<file path="src/rtl/fury_pkg.sv">
// Shared definitions for the enemy-car controllers.
// Contents: FSM state encoding, screen and sprite geometry, frame timing constants
// and the lane x-position table.
// No ports (package).
package fury_pkg;

    typedef enum logic [1:0] {
        StIdle   = 2'd0,
        StActive = 2'd1,
        StHit    = 2'd2
    } enemy_state_e;

    localparam int unsigned H_VIS        = 640;
    localparam int unsigned V_VIS        = 480;
    localparam int unsigned SPRITE_W     = 60;
    localparam int unsigned SPRITE_H     = 60;
    localparam int unsigned Y_END        = V_VIS;
    localparam int unsigned V_TICK_LINE  = 481;
    localparam int unsigned SPEED_INIT   = 2;
    localparam int unsigned SPAWN_FRAMES = 30;
    localparam int unsigned HIT_FRAMES   = 32;

    localparam logic [9:0] LANE0_X = 10'd200;
    localparam logic [9:0] LANE1_X = 10'd260;
    localparam logic [9:0] LANE2_X = 10'd320;
    localparam logic [9:0] LANE3_X = 10'd380;

    function automatic logic [9:0] lane_x(input logic [1:0] lane);
        logic [9:0] x;
        unique case (lane)
            2'd0:    x = LANE0_X;
            2'd1:    x = LANE1_X;
            2'd2:    x = LANE2_X;
            default: x = LANE3_X;
        endcase
        return x;
    endfunction

endpackage

</file>
<file path="src/rtl/lfsr_carril.sv">
// 8-bit Fibonacci LFSR (taps 8,6,5,4) used to pick spawn lanes.
// Advances every clock; seeded with 8'hA5, so it never reaches the all-zero lock-up state.
// Ports:
//   clock_i   pixel clock
//   reset_ni  asynchronous active-low reset
//   q_o       current LFSR state
module lfsr_carril (
    input  logic       clock_i,
    input  logic       reset_ni,
    output logic [7:0] q_o
);

    logic [7:0] q_q;

    always_ff @(posedge clock_i or negedge reset_ni) begin
        if (!reset_ni) begin
            q_q <= 8'hA5;
        end else begin
            q_q <= {q_q[6:0], q_q[7] ^ q_q[5] ^ q_q[4] ^ q_q[3]};
        end
    end

    assign q_o = q_q;

endmodule

</file>
<file path="src/rtl/control_enemigo.sv">
// Motion/spawn controller for one 60x60 enemy car sprite.
// Spawns the car in a pseudo-random lane, moves it down once per video frame, flags crash
// and pass events, and blinks the sprite after a hit.
// Optional feature: define SPEED_RAMP_EN to raise speed by 1 every 8th pass (saturating
// at 15) and reset it on crash; otherwise speed is constant.
// Ports:
//   clock_i, reset_ni        pixel clock, async active-low reset
//   run_i                    game running; low forces IDLE
//   hcount_i, vcount_i       VGA counters (frame tick source)
//   player_x_i, player_y_i   player sprite top-left
//   enable_o, posx_o, posy_o renderer controls
//   crash_o, passed_o        one-cycle event pulses
//   speed_o                  current descent speed in px/frame
module control_enemigo
    import fury_pkg::*;
(
    input  logic       clock_i,
    input  logic       reset_ni,
    input  logic       run_i,
    input  logic [9:0] hcount_i,
    input  logic [9:0] vcount_i,
    input  logic [9:0] player_x_i,
    input  logic [9:0] player_y_i,
    output logic       enable_o,
    output logic [9:0] posx_o,
    output logic [9:0] posy_o,
    output logic       crash_o,
    output logic       passed_o,
    output logic [3:0] speed_o
);

    enemy_state_e state_q;
    logic         tick_d, tick_q;
    logic         enable_q, crash_q, passed_q;
    logic [9:0]   posx_q, posy_q;
    logic [4:0]   cnt_q, cnt_inc;
    logic [3:0]   speed;
    logic [7:0]   lfsr;
    logic         unused_lfsr;
    logic [10:0]  posy_next;
    logic [9:0]   dx;
    logic [10:0]  dy;
    logic         overlap, exits, crash_ev, pass_ev;

    lfsr_carril u_lfsr (
        .clock_i  (clock_i),
        .reset_ni (reset_ni),
        .q_o      (lfsr)
    );
    assign unused_lfsr = ^lfsr[7:2];

    always_comb begin
        tick_d    = (hcount_i == 10'd0) && (vcount_i == 10'(V_TICK_LINE));
        cnt_inc   = cnt_q + 5'd1;
        posy_next = {1'b0, posy_q} + {7'd0, speed};
        dx        = (posx_q >= player_x_i) ? posx_q - player_x_i : player_x_i - posx_q;
        dy        = (posy_next >= {1'b0, player_y_i}) ? posy_next - {1'b0, player_y_i}
                                                     : {1'b0, player_y_i} - posy_next;
        overlap   = (dx < 10'(SPRITE_W)) && (dy < 11'(SPRITE_H));
        // 11-bit sum so a car near the bottom cannot wrap past the retire check.
        exits     = (posy_next + 11'(SPRITE_H)) > 11'(Y_END);
        crash_ev  = run_i && tick_q && (state_q == StActive) && overlap;
        pass_ev   = run_i && tick_q && (state_q == StActive) && !overlap && exits;
    end

    always_ff @(posedge clock_i or negedge reset_ni) begin
        if (!reset_ni) begin
            state_q  <= StIdle;
            tick_q   <= 1'b0;
            enable_q <= 1'b0;
            posx_q   <= LANE0_X;
            posy_q   <= 10'd0;
            crash_q  <= 1'b0;
            passed_q <= 1'b0;
            cnt_q    <= 5'd0;
        end else begin
            tick_q   <= tick_d;
            crash_q  <= crash_ev;
            passed_q <= pass_ev;
            if (!run_i) begin
                state_q  <= StIdle;
                enable_q <= 1'b0;
                cnt_q    <= 5'd0;
            end else if (tick_q) begin
                unique case (state_q)
                    StIdle: begin
                        if (cnt_q == 5'(SPAWN_FRAMES - 1)) begin
                            state_q  <= StActive;
                            enable_q <= 1'b1;
                            posx_q   <= lane_x(lfsr[1:0]);
                            posy_q   <= 10'd0;
                            cnt_q    <= 5'd0;
                        end else begin
                            cnt_q <= cnt_inc;
                        end
                    end
                    StActive: begin
                        posy_q <= posy_next[9:0];
                        // Crash takes priority over leaving the screen on the same tick.
                        if (overlap) begin
                            state_q  <= StHit;
                            enable_q <= 1'b0;
                            cnt_q    <= 5'd0;
                        end else if (exits) begin
                            state_q  <= StIdle;
                            enable_q <= 1'b0;
                            cnt_q    <= 5'd0;
                        end
                    end
                    StHit: begin
                        if (cnt_q == 5'(HIT_FRAMES - 1)) begin
                            state_q  <= StIdle;
                            enable_q <= 1'b0;
                            cnt_q    <= 5'd0;
                        end else begin
                            cnt_q    <= cnt_inc;
                            enable_q <= cnt_inc[2];
                        end
                    end
                    default: begin
                        state_q  <= StIdle;
                        enable_q <= 1'b0;
                        cnt_q    <= 5'd0;
                    end
                endcase
            end
        end
    end

`ifdef SPEED_RAMP_EN
    logic [3:0] speed_q;
    logic [2:0] pass_cnt_q;

    always_ff @(posedge clock_i or negedge reset_ni) begin
        if (!reset_ni) begin
            speed_q    <= 4'(SPEED_INIT);
            pass_cnt_q <= 3'd0;
        end else if (crash_ev) begin
            speed_q    <= 4'(SPEED_INIT);
            pass_cnt_q <= 3'd0;
        end else if (pass_ev) begin
            pass_cnt_q <= pass_cnt_q + 3'd1;
            if ((pass_cnt_q == 3'd7) && (speed_q != 4'd15)) begin
                speed_q <= speed_q + 4'd1;
            end
        end
    end

    assign speed = speed_q;
`else
    assign speed = 4'(SPEED_INIT);
`endif

    assign enable_o = enable_q;
    assign posx_o   = posx_q;
    assign posy_o   = posy_q;
    assign crash_o  = crash_q;
    assign passed_o = passed_q;
    assign speed_o  = speed;

endmodule

</file>
<file path="config.mk">
export PLATFORM = ihp-sg13g2
export DESIGN_NAME = control_enemigo
export DESIGN_NICKNAME = d
export VERILOG_FILES = /design/src/rtl/fury_pkg.sv /design/src/rtl/lfsr_carril.sv /design/src/rtl/control_enemigo.sv
export SDC_FILE = /design/constraint.sdc
export NUM_CORES = 1
export LEC_CHECK = 0
export CAP_MARGIN = 0
export CORE_MARGIN = 22
export CORE_UTILIZATION = 25
export CTS_CLUSTER_SIZE = 7
export DETAILED_ROUTE_END_ITERATION = 8
export DONT_BUFFER_PORTS = 1
export GPL_TIMING_DRIVEN = 0
export HOLD_SLACK_MARGIN = 0.05
export RECOVER_POWER = 100
export REMOVE_ABC_BUFFERS = 1
export SLEW_MARGIN = 20
export SYNTH_ARGS = -nofsm -noshare
export SYNTH_HDL_FRONTEND = slang
export SYNTH_SLANG_ARGS = --single-unit
</file>
<file path="constraint.sdc">
create_clock -name clock_i -period 2.3 [get_ports clock_i]
set_clock_uncertainty 0.2 [all_clocks]
set_input_delay 0.23 -clock clock_i [delete_from_list [all_inputs] [get_ports clock_i]]
set_output_delay 0.23 -clock clock_i [all_outputs]
set_load 0.1 [all_outputs]
</file>
==> metrics, run 1 <==
combinational power share 17.2%; Initial Util 25.38%; Slew HR 77.88%; DRT Pass-1 Iters 4; final setup vio count 10; Metal3 wire length 7.463 mm; WHS Path Cells 1; Power Density 203.2 nW/um2; worst path cell trace buf_8 -> buf_16 -> and4_2 -> buf_8 -> nand2_2 -> buf_4 -> a22oi_1 -> buf_1 -> buf_1 -> buf_1 -> buf_1 -> buf_1 -> and2_1 -> nor3_1 -> nor4_2 -> nand4_1 -> nor4_2 -> buf_1 -> a21oi_2 -> a21o_1; r2r startpoint posy_o[3]; Post-Layout Cell Count 641; Placed Cells 569; DR WL/cell 26.64 um; Die Wd 212.4 um; P&R area growth vs syn 10.36%; Metal2 Routed Length 8.703 mm; Post-Synthesis Cells 588; core area 27,940 um2; sw frac 23.38%; hpwl dp 12.76 mm; #FFs+latches synth 34; DRC 0; drt total wl 17.07 mm; crit path max fanout 8; Reg power frac 53.8%; Area contributors post-synth dfrbpq_1, o21ai_1, nor2_1; clock buffer depth 2; cell with the most instances after synthesis o21ai_1; Clk network pwr share 29.0%; final worst setup slack -515.6 ps; RSZ-0062 raised after global routing yes; Top Layer Used Metal4; pins over their fanout limit 0; slew of the pin with the lowest slew margin 554.7 ps; Worst Min Path Start u_lfsr.q_o[5]; sequential area share after synthesis 23.49%; pre-CTS setup slack -1336 ps; Fmax 0.3552 GHz; Final Wtd Congestion 0.5465; CP Launch Type flop; Sink Count 34; Yosys top cell area share 23.49%; clock slew seen by the registers of the worst setup and hold paths 30 ps; fillers 1,933; NetSw 0.3719 mW; Tapcells 0; Pint 1.217 mW; crit-path most repeated cell buf_1; ANT cells 0; overall power 1.590 mW; worst skew pair latency 170 ps; fraction of layout cells with a size suffix above 1 9.204%; post-synthesis cell area 7092 um2; violated checks negative setup slack; GRT Residual Overflow 0; Commonest cells post-synth o21ai_1, nor2_1, inv_1, a21oi_1; fin nets 680; Synth area leader dfrbpq_1; Root Buffer buf_8; Critical R2R Capture state_q[0]; CTS tree done; critical path's largest stage delay 350 ps; largest net degree at the start of global routing 35; antenna violations before repair 0; I/O pin cnt 70; WHS Endpoint u_lfsr.q_o[6]; row count 44; vias in the first global route 3,956; CTS H-tree depth 3; final-report max-slew violation count 0; Worst Setup Path Type flop to flop; Placed Area 6809 um2; via count 4,291; Top FF cell, synth dfrbpq_1; Metal4 WL post-DR 907 um; CTS buffer count 9; fin area 7827 um2; hold_ws 47.05 ps; Die Area 45,130 um2; setup_tns -4947 ps; CP max stage cell dfrbpq_2; fin crit share 122.4%; Port-buffer cells 0; min cycle time layout 2816 ps; antenna-violating nets left 0; required time worst endpoint 2150 ps; Vias/cell 6.694; Die Height 212.4 um; Final Hold Vio Count 0; first-pass GRT wire length 25.71 mm; Pleak 1289 nW; Register Area 1675 um2; outcome finished, violations left; R2R depth 20; critical path capture point type flop; Yosys warnings 1; Layout Utilization 28.01%; min-delay worst type flop to flop; FF-to-FF setup slack -520 ps; Syn Area/Cell 12.06 um2; Multi-input gate area 4685 um2; CP arrival 2670 ps; post-synth cell types 36; max-cap check violation count 0; GR Util All Layers 4.829%; DR iter-0 viols 387; Peak VDD IR 0.003867 V
[final cells by class]
class / count / area share, %
clock buffers: 9 / 2.712
clock inverters: 6 / 0.4172
inverters: 40 / 2.805
multi-input cells: 454 / 59.85
flip-flops and latches: 34 / 21.40
tie cells: 8 / 0.7418
repair buffers: 90 / 12.08
[timing repair]
item                                    CTS  global route
hold buffers                              8             0
resized for setup                        49            10
endpoints found under the setup margin   12            10
setup buffers                            35            10
pin swaps                                25            15
endpoints found under the hold margin    40             0
[registers in the layout (all words and copies together), names as in the netlist]
| register | count |
|---|---|
| u_lfsr.q_o | 8 |
| crash_o | 1 |
| cnt_q | 5 |
| enable_o | 1 |
| state_q | 2 |
| posx_o | 6 |
| passed_o | 1 |
| tick_q | 1 |
| posy_o | 9 |
[power groups by stage]
stage / Sequential, mW / Combinational (mW) / Clock [mW]
2_1_floorplan: 0.865 / 0.183 / 0
3_3_place_gp: 0.875 / 0.214 / 0
3_5_place_dp: 0.861 / 0.234 / 0
4_1_cts: 0.856 / 0.263 / 0.470
5_1_grt: 0.857 / 0.300 / 0.498
6_report: 0.856 / 0.274 / 0.461
[layout by cell type (no fill, tap or decap), types with 10 or more instances in the layout]
master and count:
xnor2_1 23, inv_1 45, o21ai_1 68, a21oi_1 36, a21o_1 21, buf_2 14
nand2b_1 27, nor3_1 28, nor2_1 51, a221oi_1 22, nand3_1 21, a22oi_1 15
nand4_1 15, dfrbpq_1 29, nor2b_1 10, and2_1 10, nand2_1 33, buf_8 14
mux2_1 14, buf_1 56
[metal layers]
layer   vias to the layer above  track usage [%]
Metal5                        -                0
Metal4                        0                0
Metal3                      159            7.488
Metal2                     1961            12.39
Metal1                     2171                -
[cells by family after synthesis]
kind of cell / Yosys count / synth area share, %
buf+inv: 98 / 11.05
simple gates: 245 / 31.21
compound gates: 165 / 24.32
other cells: 2 / 0.2047
flops: 34 / 23.49
xor+xnor: 30 / 6.140
mux: 14 / 3.582
[critical path, delay by kind of cell, from the launching register on]
kind,cells,cell delay (ps)
AOI/OAI and AO/OA,3,310
buffers and inverters,10,900
DFF,1,350
and+or+nand+nor,7,930
[how the worst max path moves through the flow]
| stage | startpoint | end | cells after the start |
|---|---|---|---|
| after CTS | posy_o[3] | cnt_q[2] | 15 |
| after global placement | posy_o[4] | enable_o | 11 |
| final | posy_o[3] | state_q[0] | 20 |
| after detailed placement | posx_o[5] | cnt_q[2] | 14 |
| after floorplan | posx_o[5] | cnt_q[4] | 11 |
| after global routing | posy_o[3] | state_q[1] | 20 |
(Power assumes the default switching activity.)
==> run 2: changes to the inputs <==
--- a/config.mk
+++ b/config.mk
@@ -17,2 +17,3 @@
 export REMOVE_ABC_BUFFERS = 1
+export SKIP_CTS_REPAIR_TIMING = 1
 export SLEW_MARGIN = 20
--- a/constraint.sdc
+++ b/constraint.sdc
@@ -4,2 +4,2 @@
 set_output_delay 0.23 -clock clock_i [all_outputs]
-set_load 0.1 [all_outputs]
+set_load 0.02 [all_outputs]
==> run 2 against run 1 <==
The run ends with max-fanout violations, negative setup slack unresolved. Die area stayed put. First-iteration DRC count is 6.2% lower. Register-to-register slack better by 110 ps. Final cell count is 0.94% lower. Routed wire length is 1.0% lower. Critical path type unchanged. Largest power group unchanged. Highest routed layer unchanged.
==> metrics, run 2 (same netlist as run 1, synthesis figures left out) <==
Initial Util 25.38% (unchanged); worst path cell trace buf_8 -> buf_16 -> and4_2 -> buf_8 -> nand2_2 -> buf_4 -> a22oi_1 -> o21ai_1 -> and2_1 -> a22oi_1 -> buf_2 -> mux2_1 -> xnor2_1 -> nor4_2 -> a21o_2 -> o21ai_1 (was buf_8 -> buf_16 -> and4_2 -> buf_8 -> nand2_2 -> buf_4 -> a22oi_1 -> buf_1 -> buf_1 -> buf_1 -> buf_1 -> buf_1 -> and2_1 -> nor3_1 -> nor4_2 -> nand4_1 -> nor4_2 -> buf_1 -> a21oi_2 -> a21o_1); Worst path top cell family by delay compound AO/OA/AOI/OAI gates (was simple AND/OR/NAND/NOR gates); critical path's largest stage delay 250 ps (was 350 ps); fillers 1,925 (was 1,933); worst skew pair latency 170 ps (about the same); GRT Residual Overflow 0 (unchanged); R2R depth 16 (was 20); antenna-violating nets left 0 (unchanged); Register Area 1669 um2 (was 1675 um2); fin nets 674 (was 680); ANT cells 0 (unchanged); Pint 1.220 mW (was 1.217 mW); sw frac 21.21% (was 23.38%); Tapcells 0 (unchanged); min cycle time layout 2706 ps (was 2816 ps); FF-to-FF setup slack -410 ps (was -520 ps); grt Metal2 use 11.70% (was 12.39%); core area 27,940 um2 (unchanged); NetSw 0.3288 mW (was 0.3719 mW); via count 4,253 (was 4,291); Power Density 198.5 nW/um2 (was 203.2 nW/um2); Die Height 212.4 um (unchanged); CTS H-tree depth 3 (unchanged); outcome finished, violations left (unchanged); WP depth 16 (was 20); hpwl dp 12.76 mm (unchanged); Worst Setup Path Type flop to flop (unchanged); Pleak 1292 nW (was 1289 nW); min-delay worst type flop to flop (unchanged); Die Area 45,130 um2 (unchanged); fin area 7811 um2 (was 7827 um2); combinational power share 16.0% (was 17.2%); max-cap check violation count 0 (unchanged); final worst setup slack -406.4 ps (was -515.6 ps); slew of the pin with the lowest slew margin 910.7 ps (was 554.7 ps); antenna violations before repair 0 (unchanged); fin crit share 117.7% (was 122.4%); Final Wtd Congestion 0.5465 (unchanged); CTS tree done (unchanged); Placed Area 6809 um2 (unchanged); P&R area growth vs syn 10.13% (was 10.36%); highest-count cells in the layout ignoring fill and taps o21ai_1, nor2_1, buf_1 (was o21ai_1, buf_1, nor2_1); CP arrival 2550 ps (was 2670 ps); Vias/cell 6.698 (was 6.694); Layout Utilization 27.95% (was 28.01%); final setup vio count 10 (unchanged); Fmax 0.3695 GHz (was 0.3552 GHz); Peak VDD IR 0.003204 V (was 0.003867 V); Clk network pwr share 29.8% (was 29.0%); required time worst endpoint 2140 ps (was 2150 ps); Worst Min Path Start u_lfsr.q_o[2] (was u_lfsr.q_o[5]); r2r startpoint posy_o[3] (unchanged); final-report max-slew violation count 0 (unchanged); Die Wd 212.4 um (unchanged); GR Util All Layers 4.624% (was 4.829%); DRC 0 (unchanged); Slew HR 63.68% (was 77.88%); CP Launch Type flop (unchanged); CTS buffer count 9 (unchanged); busiest layer in global routing Metal2 (unchanged); Sink Count 34 (unchanged); Port-buffer cells 0 (unchanged); Root Buffer buf_8 (unchanged); vias in the first global route 3,784 (was 3,956); DR iter-0 viols 363 (was 387); clock buffer depth 2 (unchanged); Critical Path Start posy_o[3] (unchanged); Global Route Metal3 Usage 7.298% (was 7.488%); RSZ-0062 raised after global routing yes (unchanged); crit path max fanout 8 (unchanged); row count 44 (unchanged); violated checks max-fanout violations, negative setup slack (was negative setup slack); DR WL/cell 26.61 um (was 26.64 um); first-pass GRT wire length 24.61 mm (was 25.71 mm); DRT Pass-1 Iters 4 (unchanged); Final Hold Vio Count 0 (unchanged); largest net degree at the start of global routing 35 (unchanged); Metal4 Usage GRT 0% (unchanged); Reg power frac 54.1% (was 53.8%); Multi-input gate area 4658 um2 (was 4685 um2); pins over their fanout limit 1 (was 0); CP max stage cell nor4_2 (was dfrbpq_2); I/O pin cnt 70 (unchanged); fraction of layout cells with a size suffix above 1 7.874% (was 9.204%); Buf+Inv Stages, Crit Path 5 (was 10); leading cell type in the layout, fill and taps excluded o21ai_1 (unchanged); clock slew seen by the registers of the worst setup and hold paths 30 ps (about the same); WHS Path Cells 1 (unchanged); drt total wl 16.90 mm (was 17.07 mm); Largest register FFs 9 (unchanged); critical path capture point type flop (unchanged)
## run 2: cell types whose count changed in the layout (fill, tap and decap cells not counted), sizes merged
| cell | delta |
|---|---|
| dlygate4sd3 | +4 |
| buf | -10 |
## run 2: path summary, 6_finish.rpt
| path | end |
|---|---|
| min | u_lfsr.q_o[3] |
| max in group asynchronous | posy_o[4] |
| max reg2reg | enable_o |
| min in group asynchronous | u_lfsr.q_o[4] |
| min reg2reg | u_lfsr.q_o[3] |
| max | enable_o |
## run 2: final cells by class
cell class | count | area share [%]
clock inverter | 6 | 0.4181
inverter | 40 | 2.787
sequential | 34 | 21.37
multi-input combinational | 454 | 59.63
clock buffer | 9 | 2.718
timing repair buffer | 84 | 12.33
tie | 8 | 0.7433
## run 2: metal layers
layer,vias to the layer above,wire [um]
Metal4,0,798
Metal5,-,0
Metal2,1962,8795
Metal1,2162,-
Metal3,129,7306
## run 2: per-stage QoR
stage	total power [mW]	setup TNS, ps	setup slack (ps)	instances	hold slack [ps]
final	1.550	-3719	-406.4	635	38.16
after global placement	1.046	-9884	-1037	536	12.72
after CTS	1.518	-10150	-1058	584	-51.54
after floorplan	1.005	-2901	-318.9	536	0.5661
after global routing	1.614	-4998	-538.7	635	54.70
after detailed placement	1.052	-10050	-1045	569	11.12
## run 2: power by group through the flow
stage                     combinational, mW  clock, mW  sequential (mW)
after floorplan                       0.162          0            0.843
after global placement                0.193          0            0.853
after detailed placement              0.208          0            0.844
after CTS                             0.210      0.470            0.838
after global routing                  0.275      0.498            0.841
final                                 0.249      0.463            0.839
==> run 3: changes to the inputs <==
- PLACE_DENSITY: not set -> 0.37
==> run 3 against run 2 <==
The flow still finishes with violations (max-fanout violations, negative setup slack). Flip-flop and latch count stayed put. Largest cell class unchanged. Power is 0.35% lower. Utilization is 0.90 points lower. Die area stayed put. Clock power is 2% higher. Maximum frequency is 3.4% higher. Highest routed layer unchanged. Design area is 3.2% lower. Combinational power is 4% lower.
==> metrics, run 3 (same netlist as run 1, synthesis figures left out) <==
antenna-violating nets left 0 (unchanged); Buf+Inv Stages, Crit Path 5 (unchanged); fin crit share 113.9% (was 117.7%); CP Launch Type flop (unchanged); fraction of layout cells with a size suffix above 1 6.431% (was 7.874%); Worst Min Path Start u_lfsr.q_o[2] (unchanged); required time worst endpoint 2140 ps (about the same); fin nets 661 (was 674); DR WL/cell 29.18 um (was 26.61 um); Power Density 204.3 nW/um2 (was 198.5 nW/um2); Final Wtd Congestion 0.5498 (was 0.5465); hold_ws 33.53 ps (was 38.16 ps); antenna violations before repair 0 (unchanged); CP arrival 2460 ps (was 2550 ps); Peak VDD IR 0.002968 V (was 0.003204 V); NetSw 0.3352 mW (was 0.3288 mW); GRT Residual Overflow 0 (unchanged); max-cap check violation count 0 (unchanged); Slew HR 61.92% (was 63.68%); Sink Count 34 (unchanged); DRT Pass-1 Iters 4 (unchanged); Worst path top cell family by delay compound AO/OA/AOI/OAI gates (unchanged); RSZ-0062 raised after global routing yes (unchanged); Port-buffer cells 0 (unchanged); slew of the pin with the lowest slew margin 954.7 ps (was 910.7 ps); clock slew seen by the registers of the worst setup and hold paths 30 ps (about the same); r2r startpoint posx_o[5] (was posy_o[3]); Die Height 212.4 um (unchanged); Clk network pwr share 30.4% (was 29.8%); Pleak 1291 nW (was 1292 nW); Initial Util 25.38% (unchanged); GR Util All Layers 5.197% (was 4.624%); final setup vio count 10 (unchanged); core area 27,940 um2 (unchanged); Pint 1.208 mW (was 1.220 mW); CTS tree done (unchanged); min-delay worst type flop to flop (unchanged); largest net degree at the start of global routing 35 (unchanged); worst skew pair latency 170 ps (about the same); I/O pin cnt 70 (unchanged); clock buffer depth 2 (unchanged); highest-count cells in the layout ignoring fill and taps o21ai_1, nor2_1, buf_1 (unchanged); row count 44 (unchanged); violated checks max-fanout violations, negative setup slack (unchanged); Reg power frac 54.2% (was 54.1%); outcome finished, violations left (unchanged); drt total wl 18.15 mm (was 16.90 mm); P&R area growth vs syn 6.600% (was 10.13%); Fmax 0.3819 GHz (was 0.3695 GHz); Placed Cells 569 (unchanged); Tapcells 0 (unchanged); Post-Layout Cell Count 622 (was 635); min cycle time layout 2619 ps (was 2706 ps); CP max stage cell a221oi_1 (was nor4_2); via count 4,125 (was 4,253); Layout Utilization 27.06% (was 27.95%); Vias/cell 6.632 (was 6.698); final-report max-slew violation count 0 (unchanged); crit path max fanout 8 (unchanged); hpwl dp 14.21 mm (was 12.76 mm); Die Wd 212.4 um (unchanged); DR iter-0 viols 258 (was 363); worst path cell trace buf_4 -> buf_8 -> or3_1 -> a221oi_1 -> a21o_1 -> a22oi_1 -> buf_2 -> buf_1 -> mux2_1 -> xnor2_1 -> nand4_1 -> nand4_1 -> nor4_2 -> buf_2 -> a21o_2 -> o21ai_1 (was buf_8 -> buf_16 -> and4_2 -> buf_8 -> nand2_2 -> buf_4 -> a22oi_1 -> o21ai_1 -> and2_1 -> a22oi_1 -> buf_2 -> mux2_1 -> xnor2_1 -> nor4_2 -> a21o_2 -> o21ai_1); sw frac 21.70% (was 21.21%); pins over their fanout limit 1 (unchanged); critical path's largest stage delay 240 ps (was 250 ps); DRC 0 (unchanged); Die Area 45,130 um2 (unchanged); leading cell type in the layout, fill and taps excluded o21ai_1 (unchanged); CTS buffer count 9 (unchanged); overall power 1.545 mW (was 1.550 mW); Metal3 wire length 8.480 mm (was 7.306 mm); final worst setup slack -318.6 ps (was -406.4 ps); Final Hold Vio Count 0 (unchanged); critical path capture point type flop (unchanged); Metal4 WL post-DR 282 um (was 798 um); Root Buffer buf_8 (unchanged); Worst Setup Path Type flop to flop (unchanged); CTS H-tree depth 3 (unchanged); first-pass GRT wire length 27.07 mm (was 24.61 mm); ANT cells 0 (unchanged); combinational power share 15.4% (was 16.0%); Largest register FFs 9 (unchanged); Metal2 Routed Length 9.385 mm (was 8.795 mm); Critical Path Start posx_o[5] (was posy_o[3]); vias in the first global route 4,010 (was 3,784)
-- run 3: cell types whose count changed in the layout (fill, tap and decap cells not counted), sizes merged --
cell and delta:
buf -7, dlygate4sd3 -6
-- run 3: layout make-up --
class	instances	area [um2]
clock inverter	6	32.66
inverter	40	217.7
sequential	34	1666
clock buffer	9	212.3
fill	1989	20380
multi-input combinational	454	4659
timing repair buffer	71	714.9
tie	8	58.06
-- run 3: final timing paths --
path | to | slack (ps) | cells after the start
worst max-delay path | enable_o | -320 | 16
worst min-delay path | u_lfsr.q_o[3] | 30 | 1
worst max register to register | enable_o | -320 | 16
worst min register to register | u_lfsr.q_o[3] | 30 | 1
max in group asynchronous | posy_o[5] | 990 | 1
min in group asynchronous | u_lfsr.q_o[6] | 870 | 1
-- run 3: stage by stage --
stage / area [um2] / setup WS, ps / setup TNS (ps)
final: 7561 / -318.6 / -2712
after global placement: 6570 / -1185 / -11420
after global routing: 7561 / -437.9 / -4030
after detailed placement: 6809 / -1149 / -11030
after CTS: 7054 / -1162 / -11170
after floorplan: 6570 / -318.9 / -2901
-- run 3: power groups by stage --
stage          clock network (mW)  registers [mW]  logic (mW)
6_report                    0.470           0.837       0.238
5_1_grt                     0.507           0.840       0.265
4_1_cts                     0.481           0.837       0.215
3_5_place_dp                    0           0.843       0.214
3_3_place_gp                    0           0.854       0.198
2_1_floorplan                   0           0.843       0.162
-- run 3: worst register-to-register path, delay by kind of cell, from the launching register on --
kind	cells	stage delay [ps]
xor+xnor	1	90
flops	1	170
simple gates	4	550
buf+inv	5	540
mux	1	150
compound gates	5	790
-- run 3: metal layers --
layer / vias up / share of wire, % / global-route usage, %
Metal5: - / 0 / 0
Metal4: 0 / 1.6 / 0.009886
Metal3: 62 / 47 / 8.823
Metal2: 1936 / 52 / 12.33
Metal1: 2127 / - / -
